## src/rtl/kyber_pkg.sv

```systemverilog
// Shared Kyber NTT datapath constants and coefficient types.
package kyber_pkg;

  localparam int unsigned DATA_WIDTH = 12;
  localparam logic [DATA_WIDTH-1:0] Q = 12'd3329;

  typedef logic [DATA_WIDTH-1:0] coeff_t;
  typedef logic [DATA_WIDTH:0]   coeff_sum_t;

endpackage

```

## src/rtl/mod_reduce_once.sv

```systemverilog
// Single conditional subtract of Q: maps [0, 2^(W+1)) down by at most one modulus.
module mod_reduce_once #(
  parameter int unsigned         W = kyber_pkg::DATA_WIDTH,
  parameter logic [W-1:0]        Q = kyber_pkg::Q
) (
  input  logic [W:0]   sum_i,
  output logic [W-1:0] z_o
);

  logic [W:0] q_ext;
  logic [W:0] diff;

  assign q_ext = {1'b0, Q};
  assign diff  = sum_i - q_ext;
  // Both legs are truncated to W bits, which also defines the out-of-range result.
  assign z_o   = (sum_i >= q_ext) ? diff[W-1:0] : sum_i[W-1:0];

endmodule

```

## src/rtl/modular_add_pipe.sv

```systemverilog
// Elastic two-stage modular adder z = (x + y) mod Q with valid/ready on both sides.
module modular_add_pipe #(
  parameter int unsigned          DATA_WIDTH = kyber_pkg::DATA_WIDTH,
  parameter logic [DATA_WIDTH-1:0] Q         = kyber_pkg::Q
) (
  input  logic                  clk,
  input  logic                  rst,
  input  logic                  in_valid,
  output logic                  in_ready,
  input  logic [DATA_WIDTH-1:0] x_add,
  input  logic [DATA_WIDTH-1:0] y_add,
  output logic                  out_valid,
  input  logic                  out_ready,
  output logic [DATA_WIDTH-1:0] z_add
);

  logic                  s1_valid_q, s1_valid_d;
  logic [DATA_WIDTH:0]   s1_sum_q,   s1_sum_d;
  logic                  s2_valid_q, s2_valid_d;
  logic [DATA_WIDTH-1:0] s2_z_q,     s2_z_d;
  logic [DATA_WIDTH-1:0] s1_reduced;
  logic                  adv1, adv2;

  mod_reduce_once #(
    .W (DATA_WIDTH),
    .Q (Q)
  ) u_reduce (
    .sum_i (s1_sum_q),
    .z_o   (s1_reduced)
  );

  // A stage may advance when it is empty or the stage after it is moving.
  assign adv2     = !s2_valid_q || out_ready;
  assign adv1     = !s1_valid_q || adv2;
  assign in_ready = adv1 && !rst;

  always_comb begin
    s1_valid_d = s1_valid_q;
    s1_sum_d   = s1_sum_q;
    s2_valid_d = s2_valid_q;
    s2_z_d     = s2_z_q;
    if (adv2) begin
      s2_valid_d = s1_valid_q;
      if (s1_valid_q) begin
        s2_z_d = s1_reduced;
      end
    end
    if (adv1) begin
      s1_valid_d = in_valid;
      if (in_valid) begin
        s1_sum_d = {1'b0, x_add} + {1'b0, y_add};
      end
    end
  end

  always_ff @(posedge clk or posedge rst) begin
    if (rst) begin
      s1_valid_q <= 1'b0;
      s1_sum_q   <= '0;
      s2_valid_q <= 1'b0;
      s2_z_q     <= '0;
    end else begin
      s1_valid_q <= s1_valid_d;
      s1_sum_q   <= s1_sum_d;
      s2_valid_q <= s2_valid_d;
      s2_z_q     <= s2_z_d;
    end
  end

  assign out_valid = s2_valid_q;
  assign z_add     = s2_z_q;

endmodule

```

## config.mk

```make
export PLATFORM = asap7
export DESIGN_NAME = modular_add_pipe
export DESIGN_NICKNAME = d
export VERILOG_FILES = /design/src/rtl/kyber_pkg.sv /design/src/rtl/mod_reduce_once.sv /design/src/rtl/modular_add_pipe.sv
export SDC_FILE = /design/constraint.sdc
export NUM_CORES = 1
export LEC_CHECK = 0
export ABC_AREA = 1
export BUFFER_PORTS_ARGS = -buffer_cell BUFx3_ASAP7_75t_R
export CAP_MARGIN = 20
export CORE_MARGIN = 1.5
export CORE_UTILIZATION = 41
export CORNER = BC
export DETAILED_ROUTE_END_ITERATION = 16
export PLACE_DENSITY = 0.71
export SYNTH_ARGS = -nofsm -noshare
export SYNTH_HDL_FRONTEND = slang
export SYNTH_SLANG_ARGS = --single-unit
```

## constraint.sdc

```tcl
# times in ps, capacitances in fF
create_clock -name clk -period 250 [get_ports clk]
set_input_delay 12.5 -clock clk [delete_from_list [all_inputs] [get_ports clk]]
set_output_delay 12.5 -clock clk [all_outputs]
set_load 2 [all_outputs]
```

Word-level counts from Yosys, hierarchy flattened --
Cells that the tools add are included.
Cells by class: $add $sub $neg 2, magnitude comparators 1, multiplexer cells 1, reductions and logical operators 8
Operators by type and width (count):
- $add 12x12->13 | 1
- $ge 13x12->1 const B | 1
- $mux 12 | 1
- $sub 12x12->12 const B | 1
- $reduce_and 2->1 | 2
- $logic_not 1->1 | 3
- $logic_or 1x1->1 | 2
- $logic_and 1x1->1 | 1
Storage, ports and cells: bits in registers 27, input bits 28, output and inout port bits 14, word-level logic and storage cells 16

Depth between registers and ports, before layout --
Gate-level depths: netlist (run 1).
depth after elaboration 4, depth in mapped cells 10

Cells and area by module --
From an unflattened synthesis (run 1), not the netlist that was laid out.
Unflattened totals: cells, all modules 327, area, all modules 39.774 um^2
Modules (own cells, without submodules):
- modular_add_pipe | instances 1, cells an instance 239, area each 29.933 um^2, seq. area each 10.235 um^2
- mod_reduce_once | instances 1, cells an instance 88, area each 9.842 um^2, seq. area each 0.000 um^2

Worst setup path before layout (run 1) --
No wires, ideal clock.
kind reg2reg, from register s1_sum_q[0], to register s2_z_q[9] (netlist: z_add[9]), arrival time 188.3 ps, slack 47.0 ps, cell stages (with the launch flop) 9, buffers on the path 0, clock period less this slack 203.0 ps, path through DFFASRHQNx1 > NAND2x2 > NOR2x2 > AOI21x1 > NAND2x2 > NAND2x2 > NAND2x1 > XOR2x2 > AO21x1
On the way: longest elaborated chain between the ends 2
Ends and longest elaborated chain:
- start, declared | line modular_add_pipe.sv:18 | logic [DATA_WIDTH:0] s1_sum_q, s1_sum_d;
- start signal, assigned | line modular_add_pipe.sv:64 | s1_sum_q <= s1_sum_d;
- $sub 12x12->12 / $ge 13x12->1 (equally long branches) | line mod_reduce_once.sv:14, mod_reduce_once.sv:16
- $mux 12 (*) | line mod_reduce_once.sv:16 | assign z_o = (sum_i >= q_ext) ? diff[W-1:0] : sum_i[W-1:0];
- end signal, assigned | line modular_add_pipe.sv:66 | s2_z_q <= s2_z_d;
- end, declared | line modular_add_pipe.sv:20 | logic [DATA_WIDTH-1:0] s2_z_q, s2_z_d;
Mark *: on every way between the ends. The rest lies on a longest branch, timed or not. A chain may end at the register's enable or synchronous reset.

Worst setup path after layout (run 1) --
from register s1_sum_q[0], to register s2_z_q[8] (netlist: z_add[8])
The elaborated chain is that of the path after synthesis.

==> results.ini, run 1 <==
[status]
status = complete, no violations

[worst_setup_path]
timing.critical_path.required_ps = 275
timing.critical_path.arrival_ps = 242
cp-start-kind = flip-flop
critPathKind = flip-flop to flip-flop
endpoint_class_of_the_critical_path = flip-flop
critical_path_peak_fanout = 10

[drt]
vias = 2372
vias_per_cell = 5.44
final_routed_wirelength_um = 550
final_antenna_net_count = 0
dr.pass1.iters = 3
wl_per_cell_um = 1.26
post-route-drc-count = 0
detailedRoute.firstIterationViolations = 26

[global_routing]
total_overflow_reported_by_the_global_router = 0
maximum_number_of_pins_on_one_net_before_global_route_repair = 28
vias_in_the_first_global_route = 2430
global_routing_usage_summed_across_all_routing_layers_pct = 4.69
global_route_wire_length_before_repair_um = 994

[floorplanning]
die_width_um = 12.3
die-area_sq_um = 152
die_y_um = 12.3
ioPinCount = 42
placement_rows = 34
fp.coreArea_sq_um = 85.3
initial_core_util_pct = 42.0

[final_layout]
n_fill_cell = 494
finish.net_count = 398
final_cell_area_sq_um = 43.1
ratio_of_cells_with_drive_above_1_in_the_final_layout_pct = 28.3
number_of_antenna_cells_inserted = 0
flow.area_growth_from_synthesis_pct = 20.6

[timing]
skew_ps = 3.55
setup_viol_count_final = 0
tcrit_tclk_final_pct = 86.7
tns_ps = 0
maximum_clock_frequency_mhz = 4620
final_period_minus_worst_setup_slack_ps = 217
max_slew_margin_pct = 49.4
finalHoldViolCount = 0
final-max-slew-violation-count = 0
tightest_slew_ps = 162
grt_setup_unrepaired = false

[power]
p_leak_nw = 22.7
power_density_over_the_cells_nw_per_um2 = 15300
vdd_drop_max_v = 0.00400

[cts]
cts_sinks = 27
cts_tree = built
clock_path_buffers = 2
tritoncts.num_buffers = 3
post-cts-setup-buffers = 0
cts_root_buffer = BUFx2_ASAP7_75t_R
postCtsResizedCells = 0
htreeDepth = 1
insertion_delay_of_the_later_clocked_pin_in_the_worst_skew_pair_ps = 38
cts.reportedPaths.clkPinSlew_ps = 32

[logic_synthesis]
synth_comb_area_leader = simple AND/OR/NAND/NOR gates
postSynthRegisterBits = 27
synth-simple-area-share_pct = 28.0
synthTopCellsByArea = DFFASRHQNx1_ASAP7_75t_R 29%, NAND2x1_ASAP7_75t_R 11%, NOR2x1_ASAP7_75t_R 8.8%
synthMostInstantiatedCell = INVx1_ASAP7_75t_R
postSynthAreaPerCell_sq_um = 0.123
postSynth.topFlopCell = DFFASRHQNx1_ASAP7_75t_R
synth_top_area_cell = DFFASRHQNx1_ASAP7_75t_R
synth.top_cell.area_share_pct = 28.6
synth-adder-area-share_pct = 0.570
synthesis.yosys.warnings = 1
post_synthesis_compound_gate_area_fraction_pct = 24.3
asyncSetResetFlopFracSynth_pct = 100
post_synth_num_cell_types = 26
yosys-top-cells-count = 50 x INVx1_ASAP7_75t_R, 43 x NAND2x1_ASAP7_75t_R, 36 x NOR2x1_ASAP7_75t_R
mappedNetlistArea_sq_um = 35.8
synth-xor-area-share_pct = 10.8
syn-instance-count = 292
seq_area_frac_synth_pct = 28.6

[run]
timing.max_cap.violations = 0

[place]
buffer_ports.inserted = 41
dp_hpwl_um = 483
post_place_cell_area_sq_um = 42.3
rd_place_congestion = 0.511

[min_path]
min-delay-path-class = input port to flip-flop

==> worst paths after layout <==
kind | from | endpoint | slack [ps] | cells past startpoint
setup / recovery | s1_sum_q[0] | z_add[8] | 33 | 8
hold / removal | x_add[11] | s1_sum_q[12] | 0.8 | 4
setup reg to reg | s1_sum_q[0] | z_add[8] | 33 | 8
hold reg to reg | z_add[2] | z_add[2] | 40 | 1
max in group asynchronous | rst | z_add[2] | 211 | 2
min in group asynchronous | rst | s1_sum_q[1] | 9 | 2
==> sequential cells by signal, summed over array words and instances (netlist names) <==
name / flops
out_valid: 1
s1_sum_q: 13
s1_valid_q: 1
z_add: 12
==> placed cells by master, fill, tap and decap left out, drive strengths merged <==
cell type	netlist	layout
AND2	10	10
NAND2	48	48
AOI21	24	24
AND3	1	1
BUF	6	56
OA22	2	2
OAI22	2	2
OA211	1	1
DFFASRHQN	27	27
OAI21	21	21
INV	51	51
NOR2	38	38
FA	1	1
NOR3	3	3
NAND3	4	4
OA21	4	4
XOR2	19	19
AO21	20	20
AOI22	4	4
TIEHI	1	27
XNOR2	5	5
==> power breakdown <==
part	total (mW)	switching, mW	internal, mW
sequential	0.244	0.0443	0.200
clock	0.0696	0.0480	0.0216
combinational	0.347	0.185	0.163
total	0.661	0.277	0.384
==> layer usage <==
metal  track usage (%)  up-vias  wire length (um)
M7                   0        -                 0
M6                   0        0                 0
M5                1.52        0                24
M4                1.37       20                37
M3                9.96       77               266
M2                9.85     1242               221
M1                   -     1033                 -
==> what timing repair did <==
item,4_1_cts,5_1_grt
setup endpoints to repair,0,0
hold endpoints to repair,4,0
hold buffers,8,0
==> worst max-delay path, cell delays in order (launching register included) <==
cell and delay [ps]:
DFFASRHQNx1_ASAP7_75t_R 64, NAND2x2_ASAP7_75t_R 24, NOR2x2_ASAP7_75t_R 20, AOI21x1_ASAP7_75t_R 16, NAND2x2_ASAP7_75t_R 10, NAND2x2_ASAP7_75t_R 21
NAND2x1_ASAP7_75t_R 10, XOR2x2_ASAP7_75t_R 24, AO21x1_ASAP7_75t_R 12
==> stage by stage <==
stage / total power, mW / instances / hold WS [ps] / setup slack [ps] / utilization, %
final: 0.661 / 436 / 0.825 / 33.3 / 50.6
after global routing: 0.687 / 436 / 0.677 / 24.1 / 50.6
after CTS: 0.664 / 436 / 1.26 / 33.2 / 50.6
after detailed placement: 0.596 / 424 / 20.1 / 38.3 / 49.6
after global placement: 0.593 / 424 / 19.9 / 42.3 / 49.6
after floorplan: 0.522 / 318 / 8.16 / 47.0 / -
==> layout make-up <==
type | instances | area, sq um | share of cell area [%]
tie cells | 27 | 1.18 | 2.74
flip-flops and latches | 27 | 10.2 | 23.7
inverters | 51 | 2.25 | 5.20
clock buffers | 4 | 0.292 | 0.676
multi-input cells | 207 | 22.8 | 52.8
well taps | 68 | 1.98 | 4.60
repair buffers | 52 | 4.43 | 10.3
==> cells by family (layout without fill, tap and decap cells) <==
| family | after synthesis | in the layout |
|---|---|---|
| buf+inv | 57 | 107 |
| simple gates | 104 | 104 |
| fa+ha+maj | 1 | 1 |
| other cells | 1 | 27 |
| xor+xnor | 24 | 24 |
| flops | 27 | 27 |
| compound gates | 78 | 78 |
Power figures use the tool's default switching activity.
==> run 2: changes to the inputs <==
CORE_UTILIZATION = 58   (was 41)
PLACE_DENSITY = 0.91   (was 0.71)
==> run 2 against run 1 <==
Cell count is 3.0% lower. Sequential share of layout area is 0.15 points higher. Final area is 0.64% lower. Hold slack better by 0.40 ps. Register-to-register slack worse by 3 ps. Sequential power hardly changed. Non-clock buffer count is 1 lower. Highest routed layer unchanged.
==> results.ini, run 2 (same netlist as run 1, synthesis figures left out) <==
[drt]
final_antenna_net_count = 0
vias_per_cell = 5.76
vias = 2438
dr.pass1.iters = 2
post-route-drc-count = 0
detailedRoute.firstIterationViolations = 21
final_routed_wirelength_um = 563
wl_per_cell_um = 1.33

[timing]
final-max-slew-violation-count = 0
tcrit_tclk_final_pct = 87.8
grt_setup_unrepaired = false
final_period_minus_worst_setup_slack_ps = 219
skew_ps = 3.54
setup_viol_count_final = 0
tightest_slew_ps = 161
max_slew_margin_pct = 49.7
tns_ps = 0
finalHoldViolCount = 0
maximum_clock_frequency_mhz = 4560

[final_layout]
final_common_cell = INVx1_ASAP7_75t_R
flow.area_growth_from_synthesis_pct = 19.8
ratio_of_cells_with_drive_above_1_in_the_final_layout_pct = 28.1
number_of_antenna_cells_inserted = 0
final_cell_area_sq_um = 42.9
commonest_cells_after_routing_fill_and_taps_aside = 50 x INVx1_ASAP7_75t_R, 43 x NAND2x1_ASAP7_75t_R, 43 x BUFx3_ASAP7_75t_R
largest_register = s1_sum_q
largest_register_ffs = 13
finish.net_count = 397

[worst_setup_path]
startpoint = s1_sum_q[0]
timing.critical_path.required_ps = 275
worst_path_max_delay_cell = DFFASRHQNx1_ASAP7_75t_R
worst_r2r_endpoint = z_add[9]
cp_delay_by_family_top = simple AND/OR/NAND/NOR gates
rrSetupSlack_ps = 31
slowest_delay_ps = 64
reg2reg_depth = 8
crit_path_cell_trace = NAND2x2 -> NOR2x2 -> AOI21x1 -> NAND2x2 -> NAND2x2 -> NAND2x1 -> XOR2x2 -> AO21x1
worst_r2r_startpoint = s1_sum_q[0]
critical_path_peak_fanout = 10
worst-path-stages = 8
cp-start-kind = flip-flop
cp.buffers_inverters = 0
endpoint_class_of_the_critical_path = flip-flop
critPathKind = flip-flop to flip-flop
worst_setup_path_endpoint = z_add[9]
timing.critical_path.arrival_ps = 244
cp_dominant_cell_by_count = NAND2x2_ASAP7_75t_R

[floorplanning]
initial_core_util_pct = 60.4
die-area_sq_um = 118
die_y_um = 10.9
ioPinCount = 42
placement_rows = 28
die_width_um = 10.9
fp.coreArea_sq_um = 59.2

[power]
p_leak_nw = 22.8
power_switching_uw = 280
design_power_total_uw = 685
vdd_drop_max_v = 0.00459
p_seq_share_pct = 35.7
p_clk_share_pct = 13.4
intPower_uw = 406
power_density_over_the_cells_nw_per_um2 = 16000
power_switching_share_pct = 40.8
comb_power_share_pct = 50.9

[place]
post_place_cell_area_sq_um = 41.8
dp_hpwl_um = 500
rd_place_congestion = 0.545
buffer_ports.inserted = 41

[min_path]
min-delay-path-class = input port to flip-flop

[cts]
cts_tree = built
cts_sinks = 27
post-cts-setup-buffers = 0
clock_path_buffers = 2
cts_root_buffer = BUFx2_ASAP7_75t_R
htreeDepth = 1
insertion_delay_of_the_later_clocked_pin_in_the_worst_skew_pair_ps = 37
cts.reportedPaths.clkPinSlew_ps = 33
tritoncts.num_buffers = 3

[global_routing]
total_overflow_reported_by_the_global_router = 0
vias_in_the_first_global_route = 2357
maximum_number_of_pins_on_one_net_before_global_route_repair = 28
globalRoutem2Util_pct = 12.2
global_routing_usage_summed_across_all_routing_layers_pct = 6.03
grt_util_m4_pct = 1.53
grt_most_used_layer = M3
global_route.usage.m3_pct = 13.4
global_route_wire_length_before_repair_um = 986

[status]
status = complete, no violations

[run]
timing.max_cap.violations = 0

run 2: cell type report:
| class | count | area, sq um |
|---|---|---|
| repair buffers | 51 | 4.34 |
| flip-flops and latches | 27 | 10.2 |
| tie cells | 27 | 1.18 |
| inverters | 51 | 2.25 |
| well taps | 56 | 1.63 |
| multi-input cells | 207 | 22.8 |
| fillers | 337 | 16.3 |
| clock buffers | 4 | 0.452 |
run 2: per-stage QoR:
step                      utilization, %  setup WS (ps)  hold slack (ps)  instances
final                               72.4           30.6             1.23        423
after global placement              70.7           42.8             19.9        411
after global routing                72.4           22.8             1.19        423
after CTS                           72.4           30.6             1.20        423
after floorplan                        -           47.0             8.16        318
after detailed placement            70.7           37.9             20.1        411
run 2: worst min path at each step:
stage | from | end | depth (start not counted)
floorplan | out_ready | out_valid | 1
global placement | out_ready | out_valid | 2
detailed placement | out_ready | out_valid | 2
CTS | x_add[11] | s1_sum_q[12] | 4
global route | x_add[11] | s1_sum_q[12] | 4
finish | x_add[11] | s1_sum_q[12] | 4
run 2: worst min-delay path, cell delays in order:
cell	delay, ps
BUFx3_ASAP7_75t_R	11
NAND2x1_ASAP7_75t_R	8
OA211x2_ASAP7_75t_R	17
AOI22x1_ASAP7_75t_R	7
run 2: per-layer routing:
| layer | vias up | wire [um] |
|---|---|---|
| M1 | 1032 | - |
| M2 | 1284 | 201 |
| M3 | 104 | 300 |
| M4 | 18 | 43 |
| M5 | 0 | 18 |
| M6 | 0 | 0 |
| M7 | - | 0 |
run 2: power by group through the flow:
| stage | combinational (mW) | sequential [mW] | clock, mW |
|---|---|---|---|
| after global routing | 0.367 | 0.248 | 0.0959 |
| after detailed placement | 0.348 | 0.249 | 0 |
| after CTS | 0.351 | 0.245 | 0.0922 |
| after global placement | 0.342 | 0.248 | 0 |
| final | 0.349 | 0.245 | 0.0917 |
| after floorplan | 0.287 | 0.235 | 0 |
run 2: what timing repair did:
item	in CTS	in global routing
gates resized for setup	0	0
hold buffers	8	0
endpoints found under the hold margin	4	0
==> run 3: changes to the inputs <==
ABC_AREA = 0   (was 1)
CORE_UTILIZATION = 57   (was 58)
SETUP_SLACK_MARGIN = 50.0   (was default)
==> run 3 against run 2 <==
Die area shrank 9.1%. Sequential share of layout area grew 2.4 points. Sequential power shrank 5%. Combinational power grew 4%. Clock power is essentially flat. Wire length shrank 2.3%. Power grew 0.37%. Largest power group unchanged. Highest routed layer unchanged.
==> results.ini, run 3 <==
[logic_synthesis]
postSynth.topFlopCell = DFFASRHQNx1_ASAP7_75t_R
synth.top_cell.area_share_pct = 33.3
syn-instance-count = 226
mappedNetlistArea_sq_um = 30.8
post_synth_num_cell_types = 37
seq_area_frac_synth_pct = 33.3
asyncSetResetFlopFracSynth_pct = 100
synthMostInstantiatedCell = AO21x1_ASAP7_75t_R
synth_top_area_cell = DFFASRHQNx1_ASAP7_75t_R
postSynthAreaPerCell_sq_um = 0.136
synthesis.yosys.warnings = 1
synthTopCellsByArea = DFFASRHQNx1_ASAP7_75t_R 33%, AO21x1_ASAP7_75t_R 8.8%, XNOR2x2_ASAP7_75t_R 8.3%
yosys-top-cells-count = 31 x AO21x1_ASAP7_75t_R, 27 x DFFASRHQNx1_ASAP7_75t_R, 22 x AND2x2_ASAP7_75t_R, 22 x INVx1_ASAP7_75t_R, 16 x XNOR2x2_ASAP7_75t_R
postSynthRegisterBits = 27

[final_layout]
multiInputGateArea_sq_um = 19.3
ratio_of_cells_with_drive_above_1_in_the_final_layout_pct = 47.9
largest_register_ffs = 13
flow.area_growth_from_synthesis_pct = 26.8
number_of_antenna_cells_inserted = 0
finish.net_count = 345
commonest_cells_after_routing_fill_and_taps_aside = 56 x BUFx3_ASAP7_75t_R, 31 x AO21x1_ASAP7_75t_R, 27 x DFFASRHQNx1_ASAP7_75t_R, 27 x TIEHIx1_ASAP7_75t_R
n_fill_cell = 270
fin_util_pct = 76.2
area.sequential_sq_um = 10.2
largest_register = s1_sum_q
final_common_cell = BUFx3_ASAP7_75t_R

[global_routing]
vias_in_the_first_global_route = 2149
maximum_number_of_pins_on_one_net_before_global_route_repair = 29
global_route_wire_length_before_repair_um = 935
global_routing_usage_summed_across_all_routing_layers_pct = 6.34
total_overflow_reported_by_the_global_router = 0

[run]
timing.max_cap.violations = 0

[worst_setup_path]
endpoint_class_of_the_critical_path = flip-flop
worst_r2r_startpoint = s1_sum_q[10]
timing.critical_path.required_ps = 276
critical_path_peak_fanout = 6
reg2reg_depth = 6
timing.critical_path.arrival_ps = 223
critPathKind = flip-flop to flip-flop
rrSetupSlack_ps = 53
worst_r2r_endpoint = z_add[7]
cp-start-kind = flip-flop

[cts]
htreeDepth = 1
cts_tree = built
cts.reportedPaths.clkPinSlew_ps = 33
cts_root_buffer = BUFx2_ASAP7_75t_R
cts_sinks = 27
tritoncts.num_buffers = 3
insertion_delay_of_the_later_clocked_pin_in_the_worst_skew_pair_ps = 38
clock_path_buffers = 2

[floorplanning]
die_width_um = 10.3
placement_rows = 26
die_y_um = 10.3
fp.coreArea_sq_um = 51.2
die-area_sq_um = 107
initial_core_util_pct = 60.1
ioPinCount = 42

[status]
status = complete, no violations

[drt]
detailedRoute.firstIterationViolations = 19
post-route-drc-count = 0
drt-m2-wl_um = 195
final_routed_wirelength_um = 550
final_antenna_net_count = 0
dr.pass1.iters = 3
m4WireLength_um = 37
wl_per_cell_um = 1.50
wl_m3_um = 296
vias_per_cell = 6.14
vias = 2255

[timing]
final_period_minus_worst_setup_slack_ps = 197
final-max-slew-violation-count = 0
setup_ws_ps = 53.2
setup_viol_count_final = 0
worst_hold_slack_ps = 2.75
maximum_clock_frequency_mhz = 5080
max_slew_margin_pct = 81.0
grt_setup_unrepaired = true
tcrit_tclk_final_pct = 78.7
tns_ps = 0
finalHoldViolCount = 0
skew_ps = 3.82
tightest_slew_ps = 60.9

[power]
power_density_over_the_cells_nw_per_um2 = 17600
vdd_drop_max_v = 0.00376
p_leak_nw = 22.7
design_power_total_uw = 688

[place]
buffer_ports.inserted = 41
rd_place_congestion = 0.518
dp_hpwl_um = 429
dp_worst_setup_slack_ps = 44.4

[min_path]
min-delay-path-class = input port to flip-flop
worst_hold_startpoint = x_add[0]
whs_endpoint = s1_sum_q[0]
min_delay_path_depth = 3

run 3: changes by cell type in the layout (fill, tap and decap cells not counted), moves of 10 or more:
cell / delta
NAND2x1_ASAP7_75t_R: -32
NOR2x1_ASAP7_75t_R: -29
INVx1_ASAP7_75t_R: -28
AOI21x1_ASAP7_75t_R: -18
OAI21x1_ASAP7_75t_R: -17
BUFx3_ASAP7_75t_R: +13
AND2x2_ASAP7_75t_R: +12
AO21x1_ASAP7_75t_R: +11
XNOR2x2_ASAP7_75t_R: +11
AND3x1_ASAP7_75t_R: +10
run 3: final cells by class:
cell class                      count  area share [%]
Clock buffer                        4            1.16
Inverter                           22            2.47
Multi-Input combinational cell    173            49.5
Sequential cell                    27            26.2
Tap cell                           52            3.89
Tie cell                           27            3.03
Timing Repair Buffer               62            13.7
run 3: critical path, cell delays in order (launching register included):
cell,delay (ps)
DFFASRHQNx1_ASAP7_75t_R,51
OR2x6_ASAP7_75t_R,24
OR5x1_ASAP7_75t_R,28
AOI21x1_ASAP7_75t_R,19
AND4x2_ASAP7_75t_R,31
XNOR2x1_ASAP7_75t_R,16
AO21x2_ASAP7_75t_R,16
run 3: through the flow:
stage	cell area, sq um	cells
detailed placement	37.0	344
global route	39.0	367
CTS	38.5	361
floorplan	31.9	252
finish	39.0	367
global placement	37.0	344
run 3: kinds of logic after synthesis:
kind of cell / after synthesis / synth area share (%)
xor gates and xnor gates: 27 / 14.1
adders and majority gates: 5 / 2.37
other: 1 / 0.142
AOI/OAI and AO/OA: 69 / 24.7
buffers and inverters: 25 / 3.84
and+or+nand+nor: 72 / 21.5
DFF: 27 / 33.3
run 3: layer usage:
metal | track usage, % | part of all wire (%) | vias up
M6 | 0 | 0 | 0
M5 | 2.33 | 3.8 | 0
M4 | 1.52 | 6.7 | 20
M1 | - | - | 924
M7 | 0 | 0 | -
M2 | 12.7 | 35 | 1211
M3 | 14.1 | 54 | 100
run 3: power breakdown:
group,total [mW],switching (mW),leakage [nW],internal [mW]
logic,0.363,0.155,19.1,0.208
clock network,0.0920,0.0482,0.359,0.0437
registers,0.233,0.0279,3.22,0.205
run 3: how the worst max path moves through the flow:
stage	start	endpoint	slack [ps]	cells past startpoint
4_1_cts	out_valid	s1_sum_q[11]	51	6
5_1_grt	s1_sum_q[11]	z_add[7]	48	6
3_3_place_gp	s1_sum_q[4]	z_add[7]	48	6
2_1_floorplan	s1_sum_q[10]	z_add[7]	52	6
3_5_place_dp	s1_sum_q[4]	z_add[7]	44	6
6_report	s1_sum_q[10]	z_add[7]	53	6
run 3: timing repair:
item | 4_1_cts | 5_1_grt
setup buffers | 7 | 6
gates resized for setup | 0 | 1
pin swaps | 0 | 2
hold endpoints to repair | 30 | 0
hold buffers | 6 | 0
endpoints found under the setup margin | 6 | 3
